$ cat src/rtl/experiment2_switch_pkg.sv
// Shared register map, reset constants and sizing helper
// for the switch/key controller.
package experiment2_switch_pkg;

  localparam logic [1:0] ADDR_DATA = 2'd0;
  localparam logic [1:0] ADDR_MASK = 2'd1;
  localparam logic [1:0] ADDR_EDGE = 2'd2;
  localparam logic [1:0] ADDR_CTRL = 2'd3;

  localparam logic [31:0] CTRL_RESET = 32'h1;

  // Bits needed to hold 0..value-1; never less than one bit.
  function automatic int clog2(input int value);
    int w;
    w = 1;
    while ((1 << w) < value) w++;
    return w;
  endfunction

endpackage

$ cat src/rtl/experiment2_switch_debounce_bit.sv
// One-bit debouncer: accepts a new level after STABLE_SAMPLES
// differing ticks. SWITCH_CTRL_BOTH_EDGES_EN makes edge_o fire on falls too.
module experiment2_switch_debounce_bit
  import experiment2_switch_pkg::*;
#(
  parameter int STABLE_SAMPLES = 4
) (
  input  logic clk,
  input  logic reset,
  input  logic tick,
  input  logic enable,
  input  logic sync_i,
  output logic deb_o,
  output logic edge_o
);

  localparam int CW = clog2(STABLE_SAMPLES);
  localparam logic [CW-1:0] CNT_MAX = CW'(STABLE_SAMPLES - 1);

  logic [CW-1:0] cnt_q, cnt_d;
  logic          deb_q, deb_d;
  logic          edge_q, edge_d;

  // Next debounced level, sample counter and change pulse
  always_comb begin
    cnt_d = cnt_q;
    deb_d = deb_q;
    if (!enable) begin
      deb_d = sync_i;
      cnt_d = '0;
    end else if (tick) begin
      if (sync_i == deb_q) begin
        cnt_d = '0;
      end else if (cnt_q == CNT_MAX) begin
        deb_d = ~deb_q;
        cnt_d = '0;
      end else begin
        cnt_d = cnt_q + 1'b1;
      end
    end
`ifdef SWITCH_CTRL_BOTH_EDGES_EN
    edge_d = deb_d ^ deb_q;
`else
    edge_d = deb_d & ~deb_q;
`endif
  end

  // State registers
  always_ff @(posedge clk) begin
    if (reset) begin
      cnt_q  <= '0;
      deb_q  <= 1'b0;
      edge_q <= 1'b0;
    end else begin
      cnt_q  <= cnt_d;
      deb_q  <= deb_d;
      edge_q <= edge_d;
    end
  end

  assign deb_o  = deb_q;
  assign edge_o = edge_q;

endmodule

$ cat src/rtl/experiment2_switch_ctrl.sv
// Avalon-MM switch/key controller: sync, debounce, edge capture, irq.
// Optional macro SWITCH_CTRL_BOTH_EDGES_EN captures falling edges as well.
module experiment2_switch_ctrl
  import experiment2_switch_pkg::*;
#(
  parameter int WIDTH          = 17,
  parameter int SAMPLE_DIV     = 50000,
  parameter int STABLE_SAMPLES = 4
) (
  input  logic             clk,
  input  logic             reset,
  input  logic [1:0]       address,
  input  logic             chipselect,
  input  logic             read,
  input  logic             write,
  input  logic [31:0]      writedata,
  output logic [31:0]      readdata,
  input  logic [WIDTH-1:0] in_port,
  output logic             irq
);

  localparam int PW = clog2(SAMPLE_DIV);
  localparam logic [PW-1:0] PRESC_MAX = PW'(SAMPLE_DIV - 1);

  logic [WIDTH-1:0] sync1_q, sync2_q;
  logic [PW-1:0]    presc_q, presc_d;
  logic [WIDTH-1:0] mask_q, mask_d;
  logic [WIDTH-1:0] edge_q, edge_d;
  logic             ctrl_q, ctrl_d;
  logic [31:0]      readdata_q, readdata_d;
  logic [WIDTH-1:0] deb, edge_pulse;
  logic             tick, wr;

  // Avalon read strobe is not needed: readdata refreshes every cycle.
  logic unused_ok;
  assign unused_ok = &{1'b0, read, writedata};

  assign tick = (presc_q == PRESC_MAX);
  assign wr   = chipselect & write;

  // Two-flop synchroniser for the raw switch levels
  always_ff @(posedge clk) begin
    if (reset) begin
      sync1_q <= '0;
      sync2_q <= '0;
    end else begin
      sync1_q <= in_port;
      sync2_q <= sync1_q;
    end
  end

  genvar gi;
  generate
    for (gi = 0; gi < WIDTH; gi++) begin : g_bit
      experiment2_switch_debounce_bit #(
        .STABLE_SAMPLES(STABLE_SAMPLES)
      ) u_deb (
        .clk   (clk),
        .reset (reset),
        .tick  (tick),
        .enable(ctrl_q),
        .sync_i(sync2_q[gi]),
        .deb_o (deb[gi]),
        .edge_o(edge_pulse[gi])
      );
    end
  endgenerate

  // Prescaler, register writes, capture and read mux
  always_comb begin
    presc_d = tick ? '0 : presc_q + 1'b1;
    mask_d  = mask_q;
    ctrl_d  = ctrl_q;
    edge_d  = edge_q;
    if (wr) begin
      unique case (address)
        ADDR_MASK: mask_d = writedata[WIDTH-1:0];
        ADDR_EDGE: edge_d = edge_q & ~writedata[WIDTH-1:0];
        ADDR_CTRL: ctrl_d = writedata[0];
        default:   ;
      endcase
    end
    edge_d = edge_d | edge_pulse;

    readdata_d = '0;
    unique case (address)
      ADDR_DATA: readdata_d[WIDTH-1:0] = deb;
      ADDR_MASK: readdata_d[WIDTH-1:0] = mask_q;
      ADDR_EDGE: readdata_d[WIDTH-1:0] = edge_q;
      default:   readdata_d[0]         = ctrl_q;
    endcase
  end

  // Register state
  always_ff @(posedge clk) begin
    if (reset) begin
      presc_q    <= '0;
      mask_q     <= '0;
      edge_q     <= '0;
      ctrl_q     <= CTRL_RESET[0];
      readdata_q <= '0;
    end else begin
      presc_q    <= presc_d;
      mask_q     <= mask_d;
      edge_q     <= edge_d;
      ctrl_q     <= ctrl_d;
      readdata_q <= readdata_d;
    end
  end

  assign readdata = readdata_q;
  assign irq      = |(edge_q & mask_q);

endmodule

$ cat config.mk
export PLATFORM = ihp-sg13g2
export DESIGN_NAME = experiment2_switch_ctrl
export DESIGN_NICKNAME = d
export VERILOG_FILES = /design/src/rtl/experiment2_switch_pkg.sv /design/src/rtl/experiment2_switch_debounce_bit.sv /design/src/rtl/experiment2_switch_ctrl.sv
export SDC_FILE = /design/constraint.sdc
export NUM_CORES = 1
export LEC_CHECK = 0
export BUFFER_PORTS_ARGS = -buffer_cell sg13g2_buf_1
export CAP_MARGIN = 20
export CORE_ASPECT_RATIO = 0.9
export CORE_MARGIN = 35
export CORE_UTILIZATION = 50
export DETAILED_ROUTE_END_ITERATION = 10
export GPL_TIMING_DRIVEN = 0
export PLACE_DENSITY = 0.72
export SYNTH_ARGS = -nofsm -noshare
export SYNTH_HDL_FRONTEND = slang
export SYNTH_HIERARCHICAL = 1
export SYNTH_SLANG_ARGS = --single-unit
$ cat constraint.sdc
create_clock -name clk -period 2.79 [get_ports clk]
set_clock_uncertainty 0.2 [all_clocks]
set_input_delay 0.6975 -clock clk [delete_from_list [all_inputs] [get_ports clk]]
set_output_delay 0.6975 -clock clk [all_outputs]
set_load 0.02 [all_outputs]
$ cat ihp-sg13g2_excerpts/config.mk
# Excerpt of ihp-sg13g2/config.mk
# A value set with ?= is a default, which the design's own settings replace.
export DONT_USE_CELLS += \
sg13g2_lgcp_1 \
sg13g2_sighold \
sg13g2_slgcp_1 \
sg13g2_dfrbp_2
export CORE_MARGIN ?= 17.5
export PLACE_DENSITY ?= 0.65
export MIN_ROUTING_LAYER    ?= Metal2
export MAX_ROUTING_LAYER    ?= Metal5
$ cat ihp-sg13g2_excerpts/tech.lef
# Excerpt of ihp-sg13g2/lef/sg13g2_tech.lef
LAYER Metal2
  TYPE ROUTING ;
  DIRECTION VERTICAL ;
  PITCH 0.48 ;
  WIDTH 0.20 ;
END Metal2
LAYER Metal3
  TYPE ROUTING ;
  DIRECTION HORIZONTAL ;
  PITCH 0.42 ;
  WIDTH 0.20 ;
END Metal3
LAYER Metal4
  TYPE ROUTING ;
  DIRECTION VERTICAL ;
  PITCH 0.48 ;
  WIDTH 0.20 ;
END Metal4
LAYER Metal5
  TYPE ROUTING ;
  DIRECTION HORIZONTAL ;
  PITCH 0.42 ;
  WIDTH 0.20 ;
END Metal5
# Excerpt of ihp-sg13g2/lef/sg13g2_stdcell.lef
SITE CoreSite
  CLASS CORE ;
  SIZE 0.48 BY 3.78 ;
END CoreSite
$ cat ihp-sg13g2_excerpts/setRC.tcl
# Excerpt of ihp-sg13g2/setRC.tcl
# kohm/um and pF/um, for estimates until the routed wires are extracted.
set_layer_rc -layer Metal2 -resistance 2.53519E-03 -capacitance 1.69121E-04
set_layer_rc -layer Metal3 -resistance 1.54329E-03 -capacitance 1.82832E-04
set_layer_rc -layer Metal4 -resistance 6.31424E-04 -capacitance 1.66454E-04
set_layer_rc -layer Metal5 -resistance 6.84051E-04 -capacitance 8.57431E-05
set_wire_rc -signal -resistance 2.07259E-03 -capacitance 1.73072E-04
set_wire_rc -clock -resistance 2.48603E-03 -capacitance 1.44812E-04
$ cat ihp-sg13g2_excerpts/cells.lib
/* Parts of the Liberty data used for synthesis and timing (excerpt, values as in the source). It
   holds, for a selection of cell families, the type with the most total area after synthesis of the
   first run. Some cells of the worst setup path after synthesis of the first run are included. Some
   of that path's arcs have their delay table, with only the index points near the path's slews and
   loads. Where several tables fit an arc's edges, the slowest sets its delay; tables that set no
   delay on this path are left out. Further tables are examples, with their first few index points
   only. Everything else is left out. */
/* ihp-sg13g2/lib/sg13g2_stdcell_typ_1p20V_25C.lib */
library (sg13g2_stdcell_typ_1p20V_25C) {
  delay_model : table_lookup;
  capacitive_load_unit (1,pf);
  leakage_power_unit : "1pW";
  time_unit : "1ns";
  voltage_unit : "1V";
  nom_temperature : 25;
  nom_voltage : 1.2;
  operating_conditions (sg13g2_stdcell_typ_1p20V_25C) {
    process : 1;
    temperature : 25;
    voltage : 1.2;
  }
  lu_table_template (TIMING_DELAY_7x7ds1) {
    variable_1 : input_net_transition;
    variable_2 : total_output_net_capacitance;
  }
  power_lut_template (passive_POWER_7x1ds1) {
    variable_1 : input_transition_time;
  }
  cell (sg13g2_a21oi_1) {
    area : 9.072;
    cell_leakage_power : 114.477;
    pin (Y) {
      direction : "output";
      function : "!((A1*A2)+B1)";
    }
    pin (A1) {
      direction : "input";
      capacitance : 0.00301392;
    }
    pin (A2) {
      direction : "input";
      capacitance : 0.00304949;
    }
    pin (B1) {
      direction : "input";
      capacitance : 0.00287829;
    }
  }
  cell (sg13g2_and2_1) {
    area : 9.072;
    pin (X) {
      direction : "output";
      function : "(A*B)";
      timing () {
        related_pin : "B";
        timing_sense : positive_unate;
        timing_type : combinational;
        cell_rise (TIMING_DELAY_7x7ds1) {
          index_1 ("0.0186, 0.0966, 0.174, 0.3294");
          index_2 ("0.18, 0.3");
          values ( \
            "0.573992, 0.906072", \
            "0.60576, 0.938076", \
            "0.628273, 0.960245", \
            "0.661303, 0.993491" \
          );
        }
      }
    }
    pin (A) {
      direction : "input";
      capacitance : 0.00254256;
    }
    pin (B) {
      direction : "input";
      capacitance : 0.00253612;
    }
  }
  cell (sg13g2_dfrbpq_1) {
    area : 48.9888;
    cell_leakage_power : 510.516;
    pin (Q) {
      direction : "output";
      function : "IQ";
      timing () {
        related_pin : "CLK";
        timing_sense : non_unate;
        timing_type : rising_edge;
        cell_fall (TIMING_DELAY_7x7ds1) {
          index_1 ("0.0186, 0.0966, 0.174");
          index_2 ("0.001, 0.0234");
          values ( \
            "0.154285, 0.209118", \
            "0.191894, 0.246853", \
            "0.217177, 0.272107" \
          );
        }
      }
    }
    pin (CLK) {
      direction : "input";
      capacitance : 0.00276968;
      internal_power () {
        rise_power (passive_POWER_7x1ds1) {
          index_1 ("0.0186, 0.0966, 0.174");
          values ( \
            "0.0110468, 0.0106605, 0.0106869" \
          );
        }
      }
    }
    pin (D) {
      direction : "input";
      capacitance : 0.00141962;
    }
    pin (RESET_B) {
      direction : "input";
      capacitance : 0.00508666;
    }
    ff (IQ,IQN) {
      clear : "RESET_B'";
      clocked_on : "CLK";
      next_state : "D";
    }
  }
  cell (sg13g2_mux2_1) {
    area : 18.144;
    cell_leakage_power : 246.339;
    pin (X) {
      direction : "output";
      function : "(!S*A0)+(S*A1)";
      timing () {
        related_pin : "S";
        timing_sense : negative_unate;
        timing_type : combinational;
        when : "(A0 * !A1)";
        cell_rise (TIMING_DELAY_7x7ds1) {
          index_1 ("0.0186, 0.0966");
          index_2 ("0.001, 0.0234, 0.039");
          values ( \
            "0.115562, 0.184804, 0.228487", \
            "0.148863, 0.218209, 0.261906" \
          );
        }
      }
    }
    pin (A0) {
      direction : "input";
      capacitance : 0.00278055;
    }
    pin (A1) {
      direction : "input";
      capacitance : 0.00288461;
    }
    pin (S) {
      direction : "input";
      capacitance : 0.00505031;
    }
  }
  cell (sg13g2_nand2b_1) {
    area : 9.072;
    cell_leakage_power : 128.618;
    pin (Y) {
      direction : "output";
      function : "!(!A_N*B)";
    }
    pin (A_N) {
      direction : "input";
      capacitance : 0.00224218;
    }
    pin (B) {
      direction : "input";
      capacitance : 0.00302537;
    }
  }
  cell (sg13g2_nand3_1) {
    area : 9.072;
    pin (Y) {
      direction : "output";
      function : "!(A*B*C)";
      timing () {
        related_pin : "B";
        timing_sense : negative_unate;
        timing_type : combinational;
        cell_fall (TIMING_DELAY_7x7ds1) {
          index_1 ("0.6408, 1.263");
          index_2 ("0.001, 0.0234, 0.039");
          values ( \
            "0.151558, 0.395689, 0.514605", \
            "0.19783, 0.52577, 0.675432" \
          );
        }
      }
    }
    pin (A) {
      direction : "input";
      capacitance : 0.00287977;
    }
    pin (B) {
      direction : "input";
      capacitance : 0.00300949;
    }
    pin (C) {
      direction : "input";
      capacitance : 0.00297917;
    }
  }
  cell (sg13g2_nor2b_1) {
    area : 9.072;
    cell_leakage_power : 130.258;
    pin (Y) {
      direction : "output";
      function : "!(A+!B_N)";
    }
    pin (A) {
      direction : "input";
      capacitance : 0.00292348;
    }
    pin (B_N) {
      direction : "input";
      capacitance : 0.00226593;
    }
  }
  cell (sg13g2_nor4_2) {
    area : 21.7728;
    pin (Y) {
      direction : "output";
      function : "!(A+B+C+D)";
      timing () {
        related_pin : "D";
        timing_sense : negative_unate;
        timing_type : combinational;
        cell_rise (TIMING_DELAY_7x7ds1) {
          index_1 ("0.0186, 0.0966");
          index_2 ("0.001, 0.0468");
          values ( \
            "0.0622659, 0.339914", \
            "0.0865372, 0.365531" \
          );
        }
      }
    }
    pin (A) {
      direction : "input";
      capacitance : 0.00575888;
    }
    pin (B) {
      direction : "input";
      capacitance : 0.00571716;
    }
    pin (C) {
      direction : "input";
      capacitance : 0.00567206;
    }
    pin (D) {
      direction : "input";
      capacitance : 0.00553397;
    }
  }
  cell (sg13g2_or4_1) {
    area : 14.5152;
    pin (X) {
      direction : "output";
      function : "(A+B+C+D)";
      timing () {
        related_pin : "B";
        timing_sense : positive_unate;
        timing_type : combinational;
        cell_fall (TIMING_DELAY_7x7ds1) {
          index_1 ("0.0186, 0.0966, 0.174");
          index_2 ("0.001, 0.0234");
          values ( \
            "0.181325, 0.268258", \
            "0.207851, 0.294941", \
            "0.227657, 0.315357" \
          );
        }
      }
    }
    pin (A) {
      direction : "input";
      capacitance : 0.00258785;
    }
    pin (B) {
      direction : "input";
      capacitance : 0.00249715;
    }
    pin (C) {
      direction : "input";
      capacitance : 0.00246439;
    }
    pin (D) {
      direction : "input";
      capacitance : 0.00238229;
    }
  }
}
---- Cells and area after synthesis of the first run, for the excerpt's cell types ----
instances and area
  library cell      count  area (um2)
  dfrbpq_1          170    8328.1
  nand2b_1          86     780.2
  nor2b_1           70     635.0
  mux2_1            33     598.8
  a21oi_1           51     462.7
  nand3_1           24     217.7
  and2_1            18     163.3
  nor4_2            4      87.1
  or4_1             1      14.5
  other types (21)  364    3303.1
  total             821    14590.5

---- Slew, load and delay along the worst setup path after synthesis of the first run ----
No wires, ideal clock.
start of the path
  path type ............................... reg-to-reg
  launch clock arrival .................... 0.0000 ns
arcs
  library cell  pins      transitions   input transition (ns)  fanout  load capacitance (pF)  arc delay (ns)
  dfrbpq_1      CLK to Q  rise to fall  0.0000                 6       0.0195                 0.1905
  or4_1         B to X    fall to fall  0.0674                 1       0.0054                 0.2148
  nor4_2        D to Y    fall to rise  0.0496                 2       0.0054                 0.0989
  and2_1        B to X    rise to rise  0.1102                 85      0.2360                 0.7647
  nand3_1       B to Y    rise to fall  0.9595                 1       0.0025                 0.1943
  and2_1        B to X    fall to fall  0.1540                 2       0.0077                 0.1325
  mux2_1        S to X    fall to rise  0.0433                 1       0.0014                 0.1274
at the end point
  arrival time ............................ 1.7230 ns
  required time ........................... 2.4721 ns
  slack ................................... 0.7490 ns

==> impl_metrics.yaml, run 1 <==
clocking:
  cts_setup_buffers: 0
  cts_made_buffers: 49
  cts_tree: "done"
  clk_latency_ns: 0.37
  postCtsHoldBufs: 0
  cts_max_level: 5
  root_buffer: "buf_8"
  cts.sinks: 170
  post_cts_resized: 0
  clock_path_buffers: 3
  clkTransAtPathRegs_ns: 0.03
min_path:
  hold_class: "register to register"
  min_from: "sync1_q[16]"
worst_setup_path:
  cp_common_cell: "buf_1"
  crit_slowest_cell: "dfrbpq_1"
  cp.required_ns: 2.82
  endpoint_kind: "register"
  arrival_ns: 2.26
  slowest_delay_ns: 0.23
  cp-start-kind: "register"
  r2r_start: "presc_q[0]"
  critPathMaxFanout: 8
  startpoint: "presc_q[0]"
  path_cells: "nand4_1 -> nor2_1 -> and2_1 -> buf_1 -> buf_1 -> buf_1 -> buf_1 -> buf_1 -> nand3b_1 -> a21o_1 -> a21oi_1"
  crit_type: "register to register"
synth:
  synthTopCellsByCount: "dfrbpq_1 (170), nand2b_1 (86), nor2b_1 (70), inv_1 (55), nor2_1 (54)"
  yosysMostFrequentCell: "dfrbpq_1"
  synth_top_cell_by_area: "dfrbpq_1"
  syn_area_per_cell_um2: 17.8
  ys_seq_area_frac: 0.571
  ys_types: 30
  yosys.area.top_type_share: 0.571
  synthTopCellsByArea: "dfrbpq_1 (57%), nand2b_1 (5.3%), nor2b_1 (4.4%)"
  synth_seq_cells: 170
  synthCells: 821
  synth_area_mm2: 0.0146
  ys.flop_type: "dfrbpq_1"
  ys_warn_count: 20
placement:
  hpwl_mm: 21.1
  gp_congestion: 0.505
  pre_cts_ws_ns: 0.196
  port_buffers: 57
finish:
  final_core_util: 0.635
  layout-drive-gt1-share: 0.0554
  syn_to_final_growth_pct: 24.4
  antennaDiodeCount: 0
  nNetsFinal: 1204
routing:
  drc: 0
  dr.first_iter.drc_count: 238
  wl_per_cell_um: 23.2
  firstDrtPassIters: 6
  wirelength_mm: 26.9
  vias: 6013
  ant_nets: 0
  viasPerCell: 5.20
floorplan:
  die_h_um: 232
  initial_core_util: 0.511
  die_width_um: 250
  design.die.area_mm2: 0.0580
  taps: 0
  num_rows: 42
  core_area_mm2: 0.0286
  io_pins: 89
job:
  cap_viol_max_count: 0
sta:
  fin_crit_ns: 2.23
  slew_headroom: 0.897
  rsz0062_at_grt: "no"
  drv_fanout: 1
  timing.setup.tns_ns: 0
  hold_viol: 0
  fmax_mhz: 449
  report.final.slew_viol_count: 0
  holdWs_ns: 0.0514
  post-route-period-util: 0.799
  setup_violations: 0
  fin_ws_ns: 0.561
  worst_slew_pin_slew_ns: 0.258
global_route:
  grt_usage: 0.0622
  gr-total-overflow: 0
  grt_pass1_wl_mm: 41.7
  grt_max_degree: 17
  grt_pass1_vias: 6196
  grt_antenna_before_repair: 0
power_and_ir_drop:
  p_per_area_mw_per_mm2: 333
  ir_drop_mv: 6.62
  power_leakage_uw: 0.740
status:
  status: "finished with violations"
  violations: "fanout limit"
==> per-layer routing <==
| metal | global-route usage | wire length, um | vias up |
|---|---|---|---|
| Metal1 | - | - | 3318 |
| Metal2 | 0.158 | 15200 | 2587 |
| Metal3 | 0.0955 | 11000 | 102 |
| Metal4 | 0.00132 | 646 | 6 |
| Metal5 | 0 | 24 | - |
==> critical path, delay by kind of cell, from the launching register on <==
family	cells	cell delay [ns]
flip-flops	1	0.23
buffers and inverters	5	0.85
AO/OA/AOI/OAI	2	0.23
AND/OR/NAND/NOR	4	0.58
==> cells in the final DEF, fill, tap and decap left out, types with 15 or more instances in the layout <==
| master | instances |
|---|---|
| nand2_1 | 40 |
| mux2_1 | 33 |
| nand2b_1 | 86 |
| a21o_1 | 18 |
| buf_1 | 137 |
| o21ai_1 | 35 |
| nand3_1 | 24 |
| inv_1 | 65 |
| nor2b_1 | 70 |
| tiehi | 170 |
| xnor2_1 | 30 |
| a21oi_1 | 51 |
| nor2_1 | 54 |
| dfrbpq_1 | 170 |
| nor4_1 | 19 |
| tielo | 15 |
| buf_16 | 16 |
| buf_8 | 34 |
| nand3b_1 | 17 |
| a22oi_1 | 24 |
| and2_1 | 18 |
==> where the power goes <==
part,switching [uW],internal [uW]
combinational,120,65.3
sequential,13.1,3340
clock,792,1710
==> final timing paths <==
path	to	slack (ns)	cells after the start
worst min-delay path	sync2_q[16]	0.05	1
worst min register to register	sync2_q[16]	0.05	1
worst max register to register	g_bit[10].u_deb/cnt_q[1]	0.56	11
worst max-delay path	g_bit[10].u_deb/cnt_q[1]	0.56	11
==> through the flow <==
| step | total power, uW | instances | instance area [um2] |
|---|---|---|---|
| floorplan | 3490 | 987 | 15800 |
| global placement | 3550 | 1044 | 16200 |
| detailed placement | 3560 | 1097 | 16600 |
| CTS | 6060 | 1156 | 18200 |
| global route | 6200 | 1156 | 18200 |
| finish | 6040 | 1156 | 18200 |
==> state kept, by name (all words and copies together), names as in the netlist <==
register and count:
ctrl_q 1, presc_q 16, g_bit.u_deb/cnt_q 34, sync2_q 17, readdata 17, edge_q 17
g_bit.u_deb/deb_o 17, sync1_q 17, mask_q 17, g_bit.u_deb/edge_o 17
==> kinds of logic after synthesis <==
logic type	synth area share
AO/OA/AOI/OAI	0.0870
XOR/XNOR	0.0318
buffers and inverters	0.0429
flip-flops	0.571
multiplexers	0.0436
other	0.00945
AND/OR/NAND/NOR	0.214
==> final cells by class <==
class	count	area [um2]
Clock inverter	10	54.4
Fill cell	1463	10400
Buffer	38	327
Sequential cell	170	8330
Clock buffer	49	1500
Multi-Input combinational cell	539	5500
Tie cell	185	1340
Timing Repair Buffer	110	798
Inverter	55	299
(Power assumes the default switching activity.)
==> inputs of run 2 (changes only) <==
==> constraint.sdc (replaced) <==
create_clock -name clk -period 2.2 [get_ports clk]
set_clock_uncertainty 0.2 [all_clocks]
set_input_delay 0.55 -clock clk [delete_from_list [all_inputs] [get_ports clk]]
set_output_delay 0.55 -clock clk [all_outputs]
set_load 0.02 [all_outputs]
==> run 2 against run 1 <==
  * Design area about the same
  * Sequential power increased by 27%
  * Sequential share of layout area about the same
  * Die area unchanged
  * Critical path type is now input port to register
  * Wire length increased by 0.23%
  * Sequential cell count unchanged
  * First-iteration DRC count decreased by 1.3%
  * Largest cell class unchanged
  * Global-route usage about the same
  * The flow still finishes with violations (fanout limit)
==> impl_metrics.yaml, run 2 (synthesis gave the netlist of run 1 again) <==
status:
  status: "finished with violations"
  violations: "fanout limit"
global_route:
  grt_usage: 0.0622
  gr-usage-metal2: 0.158
  grt.metal4_usage: 0.00132
  grt_max_degree: 17
  busiest_layer: "Metal2"
  metal3_usage: 0.0958
  gr-total-overflow: 0
  grt_pass1_wl_mm: 41.7
  grt_pass1_vias: 6194
  grt_antenna_before_repair: 0
worst_setup_path:
  startpoint: "reset"
  arrival_ns: 2.05
  r2r_cells: 9
  cp.required_ns: 2.24
  reg2reg_slack_ns: 0.22
  critPathMaxFanout: 8
  r2r_start: "presc_q[7]"
  r2r_end: "g_bit[10].u_deb/cnt_q[1]"
  crit_type: "input port to register"
  endpoint_kind: "register"
  crit_end: "readdata[15]"
  cp-start-kind: "input port"
clocking:
  cts.sinks: 170
  cts_tree: "done"
  cts_max_level: 5
  clock_path_buffers: 3
  cts_made_buffers: 49
  root_buffer: "buf_8"
  clk_latency_ns: 0.38
  clkTransAtPathRegs_ns: 0.03
sta:
  rsz0062_at_grt: "no"
  fmax_mhz: 497
  fin_crit_ns: 2.01
  drv_fanout: 1
  setup_violations: 0
  slew_headroom: 0.897
  worst_slew_pin_slew_ns: 0.258
  report.final.slew_viol_count: 0
  post-route-period-util: 0.915
  hold_viol: 0
routing:
  wl_metal4_um: 701
  dr.first_iter.drc_count: 235
  wl_per_cell_um: 23.3
  vias: 6011
  wl_metal2_mm: 15.2
  wirelength_mm: 26.9
  ant_nets: 0
  drc: 0
  viasPerCell: 5.20
  firstDrtPassIters: 4
  metal3WireLength_mm: 11.0
floorplan:
  num_rows: 42
  initial_core_util: 0.511
  core_area_mm2: 0.0286
  io_pins: 89
  taps: 0
  design.die.area_mm2: 0.0580
  die_width_um: 250
  die_h_um: 232
job:
  cap_viol_max_count: 0
finish:
  ff_latch_area_mm2: 0.00833
  antennaDiodeCount: 0
  layout-drive-gt1-share: 0.0563
  layout_common_cells: "dfrbpq_1 (170), tiehi (170), buf_1 (136), nand2b_1 (86), nor2b_1 (70)"
  multi_input_area_mm2: 0.00550
  largest_reg_flops: 34
  final_core_util: 0.635
  nNetsFinal: 1203
  syn_to_final_growth_pct: 24.4
  top_register: "g_bit.u_deb/cnt_q"
  fin_area_mm2: 0.0181
  fill_cells: 1463
placement:
  placed_area_mm2: 0.0166
  port_buffers: 57
  gp_congestion: 0.505
  hpwl_mm: 21.1
power_and_ir_drop:
  power_leakage_uw: 0.741
  ir_drop_mv: 8.40
  p_per_area_mw_per_mm2: 422
min_path:
  hold_class: "register to register"
[run 2: changes by cell type in the layout (fill, tap and decap cells not counted)]
cell / delta
and2_2: +1
buf_1: -1
and2_1: -1
[run 2: timing repair]
item                                    in CTS  in global routing
hold buffers                                 0                  0
gates resized for setup                      0                  1
endpoints found under the setup margin       6                  6
setup buffers                                1                  0
pin swaps                                    1                  0
[run 2: layer usage]
metal / vias up / share of wire
Metal1: 3316 / -
Metal2: 2588 / 0.56
Metal3: 103 / 0.41
Metal4: 4 / 0.026
Metal5: - / 0.00097
[run 2: layout make-up]
class / count / area share
inverter: 55 / 0.0165
clock inverter: 10 / 0.00300
buffer: 38 / 0.0180
sequential: 170 / 0.459
clock buffer: 49 / 0.0829
timing repair buffer: 109 / 0.0436
multi-input combinational: 539 / 0.303
tie: 185 / 0.0740
[run 2: how the worst min path moves through the flow]
stage	end	start	slack, ns	cells past startpoint
3_5_place_dp	sync2_q[4]	sync1_q[4]	0.05	1
6_report	sync2_q[7]	sync1_q[7]	0.04	1
3_3_place_gp	sync2_q[0]	sync1_q[0]	0.05	1
5_1_grt	sync2_q[1]	sync1_q[1]	0.06	1
4_1_cts	sync2_q[7]	sync1_q[7]	0.05	1
2_1_floorplan	sync2_q[0]	sync1_q[0]	0.05	1
[run 2: stage by stage]
stage / instances / worst slack (ns) / power (uW) / TNS, ns / hold WS (ns)
floorplan: 987 / 0.159 / 4430 / 0 / 0.0464
global placement: 1044 / -0.419 / 4500 / -55.11 / 0.0482
detailed placement: 1097 / -0.246 / 4510 / -10.48 / 0.0481
CTS: 1156 / 0.0114 / 7690 / 0 / 0.0497
global route: 1155 / 0.0178 / 7860 / 0 / 0.0576
finish: 1155 / 0.188 / 7660 / 0 / 0.0443
[run 2: critical path, stage by stage]
cell and delay (ns):
buf_1 0.06, buf_1 0.16, buf_1 0.18, buf_1 0.19
buf_1 0.16, buf_1 0.20, buf_1 0.18, buf_1 0.25
nor2_1 0.12
[run 2: power breakdown]
part	switching, uW	total (uW)	internal [uW]
logic	152	235	82.8
clock network	1010	3180	2170
registers	16.5	4250	4240
total	1180	7660	6490
==> inputs of run 3 (changes only) <==
--- a/config.mk
+++ b/config.mk
@@ -12,8 +12,7 @@
 export CORE_UTILIZATION = 50
 export DETAILED_ROUTE_END_ITERATION = 10
 export GPL_TIMING_DRIVEN = 0
-export PLACE_DENSITY = 0.72
+export PLACE_DENSITY = 0.71
 export SYNTH_ARGS = -nofsm -noshare
 export SYNTH_HDL_FRONTEND = slang
-export SYNTH_HIERARCHICAL = 1
 export SYNTH_SLANG_ARGS = --single-unit
==> run 3 against run 2 <==
  * The run still ends with fanout limit unresolved
  * Non-clock buffer count increased by 83
  * Design area increased by 8.1%
  * Die area increased by 6.1%
  * Core utilization increased by 0.95 points
  * Wire length increased by 30%
  * Global-route usage increased by 1.2 points
  * Clock power about the same
  * Hold slack improved by 0.0092 ns
  * Final cell count increased by 15%
==> impl_metrics.yaml, run 3 <==
status:
  status: "finished with violations"
  violations: "fanout limit"
synth:
  ys_warn_count: 1
  ys_types: 32
  synth_top_cell_by_area: "dfrbpq_1"
  synthTopCellsByCount: "dfrbpq_1 (170), o21ai_1 (86), a21oi_1 (83), buf_1 (77), nand2_1 (76)"
  synthTopCellsByArea: "dfrbpq_1 (53%), o21ai_1 (4.9%), a21oi_1 (4.8%)"
  synthCells: 966
  synth_seq_cells: 170
  synth_area_mm2: 0.0159
  yosys.area.top_type_share: 0.525
  yosysMostFrequentCell: "dfrbpq_1"
  ys_seq_area_frac: 0.525
  ys.flop_type: "dfrbpq_1"
  syn_area_per_cell_um2: 16.4
worst_setup_path:
  r2r_end: "g_bit[16].u_deb.cnt_q[0]"
  crit_type: "register to register"
  r2r_cells: 12
  r2r_start: "presc_q[0]"
  startpoint: "presc_q[0]"
  endpoint_kind: "register"
  reg2reg_slack_ns: 0.11
  arrival_ns: 2.13
  cp.required_ns: 2.24
  crit_end: "g_bit[16].u_deb.cnt_q[0]"
  cp-start-kind: "register"
  critPathMaxFanout: 8
routing:
  ant_nets: 0
  vias: 7679
  wl_metal2_mm: 16.6
  wl_metal4_mm: 2.35
  firstDrtPassIters: 4
  dr.first_iter.drc_count: 501
  wirelength_mm: 35.0
  wl_per_cell_um: 26.4
  metal3WireLength_mm: 16.1
  viasPerCell: 5.78
  drc: 0
clocking:
  cts_tree: "done"
  cts.sinks: 170
  cts_max_level: 5
  clkTransAtPathRegs_ns: 0.03
  clock_path_buffers: 3
  clk_latency_ns: 0.38
  cts_setup_buffers: 0
  root_buffer: "buf_8"
  cts_made_buffers: 49
finish:
  antennaDiodeCount: 0
  top_register: "g_bit.u_deb.cnt_q"
  final_common_cell: "buf_1"
  stdcell_count: 1328
  largest_reg_flops: 34
  syn_to_final_growth_pct: 23.7
  fin_area_mm2: 0.0196
  layout_common_cells: "buf_1 (195), dfrbpq_1 (170), tiehi (170), o21ai_1 (86), a21oi_1 (83)"
  layout-drive-gt1-share: 0.0648
  nNetsFinal: 1376
  fill_cells: 1544
sta:
  fmax_mhz: 478
  drv_fanout: 1
  report.final.slew_viol_count: 0
  worst_slew_pin_slew_ns: 0.260
  setup_violations: 0
  fin_ws_ns: 0.109
  rsz0062_at_grt: "no"
  slew_headroom: 0.896
  hold_viol: 0
  fin_crit_ns: 2.09
  post-route-period-util: 0.950
  timing.setup.tns_ns: 0
placement:
  placed_area_mm2: 0.0180
  pre_cts_ws_ns: 0.0425
  port_buffers: 57
  hpwl_mm: 27.6
  dpl.cell_count: 1269
  gp_congestion: 0.527
power_and_ir_drop:
  power_leakage_uw: 0.780
  p_per_area_mw_per_mm2: 401
  power.share.clock: 0.405
  seq_power_share: 0.552
  ir_drop_mv: 9.00
  p_int_uw: 6580
  power_frac_comb: 0.044
  swShare: 0.163
  p_sw_uw: 1280
floorplan:
  taps: 0
  core_area_mm2: 0.0304
  num_rows: 43
  initial_core_util: 0.521
  io_pins: 89
  design.die.area_mm2: 0.0616
  die_h_um: 239
  die_width_um: 258
job:
  cap_viol_max_count: 0
global_route:
  grt_max_degree: 17
  grt_pass1_wl_mm: 52.9
  grt_usage: 0.0747
  grt_antenna_before_repair: 0
  gr-total-overflow: 0
  grt_pass1_vias: 7538
min_path:
  hold_class: "register to register"
## run 3: cells by family after synthesis
kind of cell / count (synthesis) / synth area share
multiplexers: 17 / 0.0207
AND/OR/NAND/NOR: 387 / 0.224
AO/OA/AOI/OAI: 193 / 0.113
buffers and inverters: 165 / 0.0869
other: 2 / 0.000916
flip-flops: 170 / 0.525
XOR/XNOR: 32 / 0.0293
## run 3: worst min path at each step
stage                          start           to  slack [ns]  cells after the start
2_1_floorplan             sync1_q[0]   sync2_q[0]        0.05                      1
3_3_place_gp              sync1_q[4]   sync2_q[4]        0.05                      1
3_5_place_dp              sync1_q[2]   sync2_q[2]        0.05                      1
4_1_cts        g_bit[5].u_deb.edge_o    edge_q[5]        0.06                      2
5_1_grt                   sync1_q[0]   sync2_q[0]        0.06                      1
6_report                 sync1_q[16]  sync2_q[16]        0.05                      1
## run 3: power groups by stage
stage / Combinational (uW) / Clock, uW / Sequential [uW]
after floorplan: 236 / 0 / 4350
after global placement: 309 / 0 / 4370
after detailed placement: 331 / 0 / 4370
after CTS: 334 / 3200 / 4340
after global routing: 383 / 3340 / 4340
final: 345 / 3180 / 4340
## run 3: repair_timing
action,in CTS,in global routing
endpoints found under the setup margin,0,16
endpoints found under the hold margin,0,0
gates resized for setup,0,2
hold buffers,0,0
## run 3: worst max-delay path, stage by stage, from the launching register on
cell	delay (ns)
dfrbpq_1	0.18
buf_8	0.08
nand4_1	0.15
buf_4	0.13
buf_1	0.15
nor4_2	0.13
buf_4	0.16
buf_8	0.09
buf_2	0.15
buf_8	0.11
buf_1	0.19
nand4_1	0.17
o21ai_1	0.07
## run 3: layer usage
layer,up-vias,part of all wire,global-route usage
Metal1,3971,-,-
Metal2,3381,0.47,0.174
Metal3,321,0.46,0.124
Metal4,6,0.067,0.00569
Metal5,-,0.00094,0
## run 3: cell type report
class / count / area, um2 / area share
buffer: 110 / 1080 / 0.0550
clock buffer: 49 / 1500 / 0.0767
clock inverter: 10 / 54.4 / 0.00278
inverter: 55 / 299 / 0.0153
multi-input combinational: 629 / 6130 / 0.313
sequential: 170 / 8330 / 0.425
tie: 185 / 1340 / 0.0685
timing repair buffer: 120 / 875 / 0.0446
## run 3: stage by stage
step | hold slack (ns) | total power [uW] | util
3_5_place_dp | 0.0486 | 4700 | 0.593
4_1_cts | 0.0550 | 7870 | 0.644
3_3_place_gp | 0.0471 | 4680 | 0.578
2_1_floorplan | 0.0464 | 4580 | -
6_report | 0.0535 | 7860 | 0.645
5_1_grt | 0.0595 | 8060 | 0.645
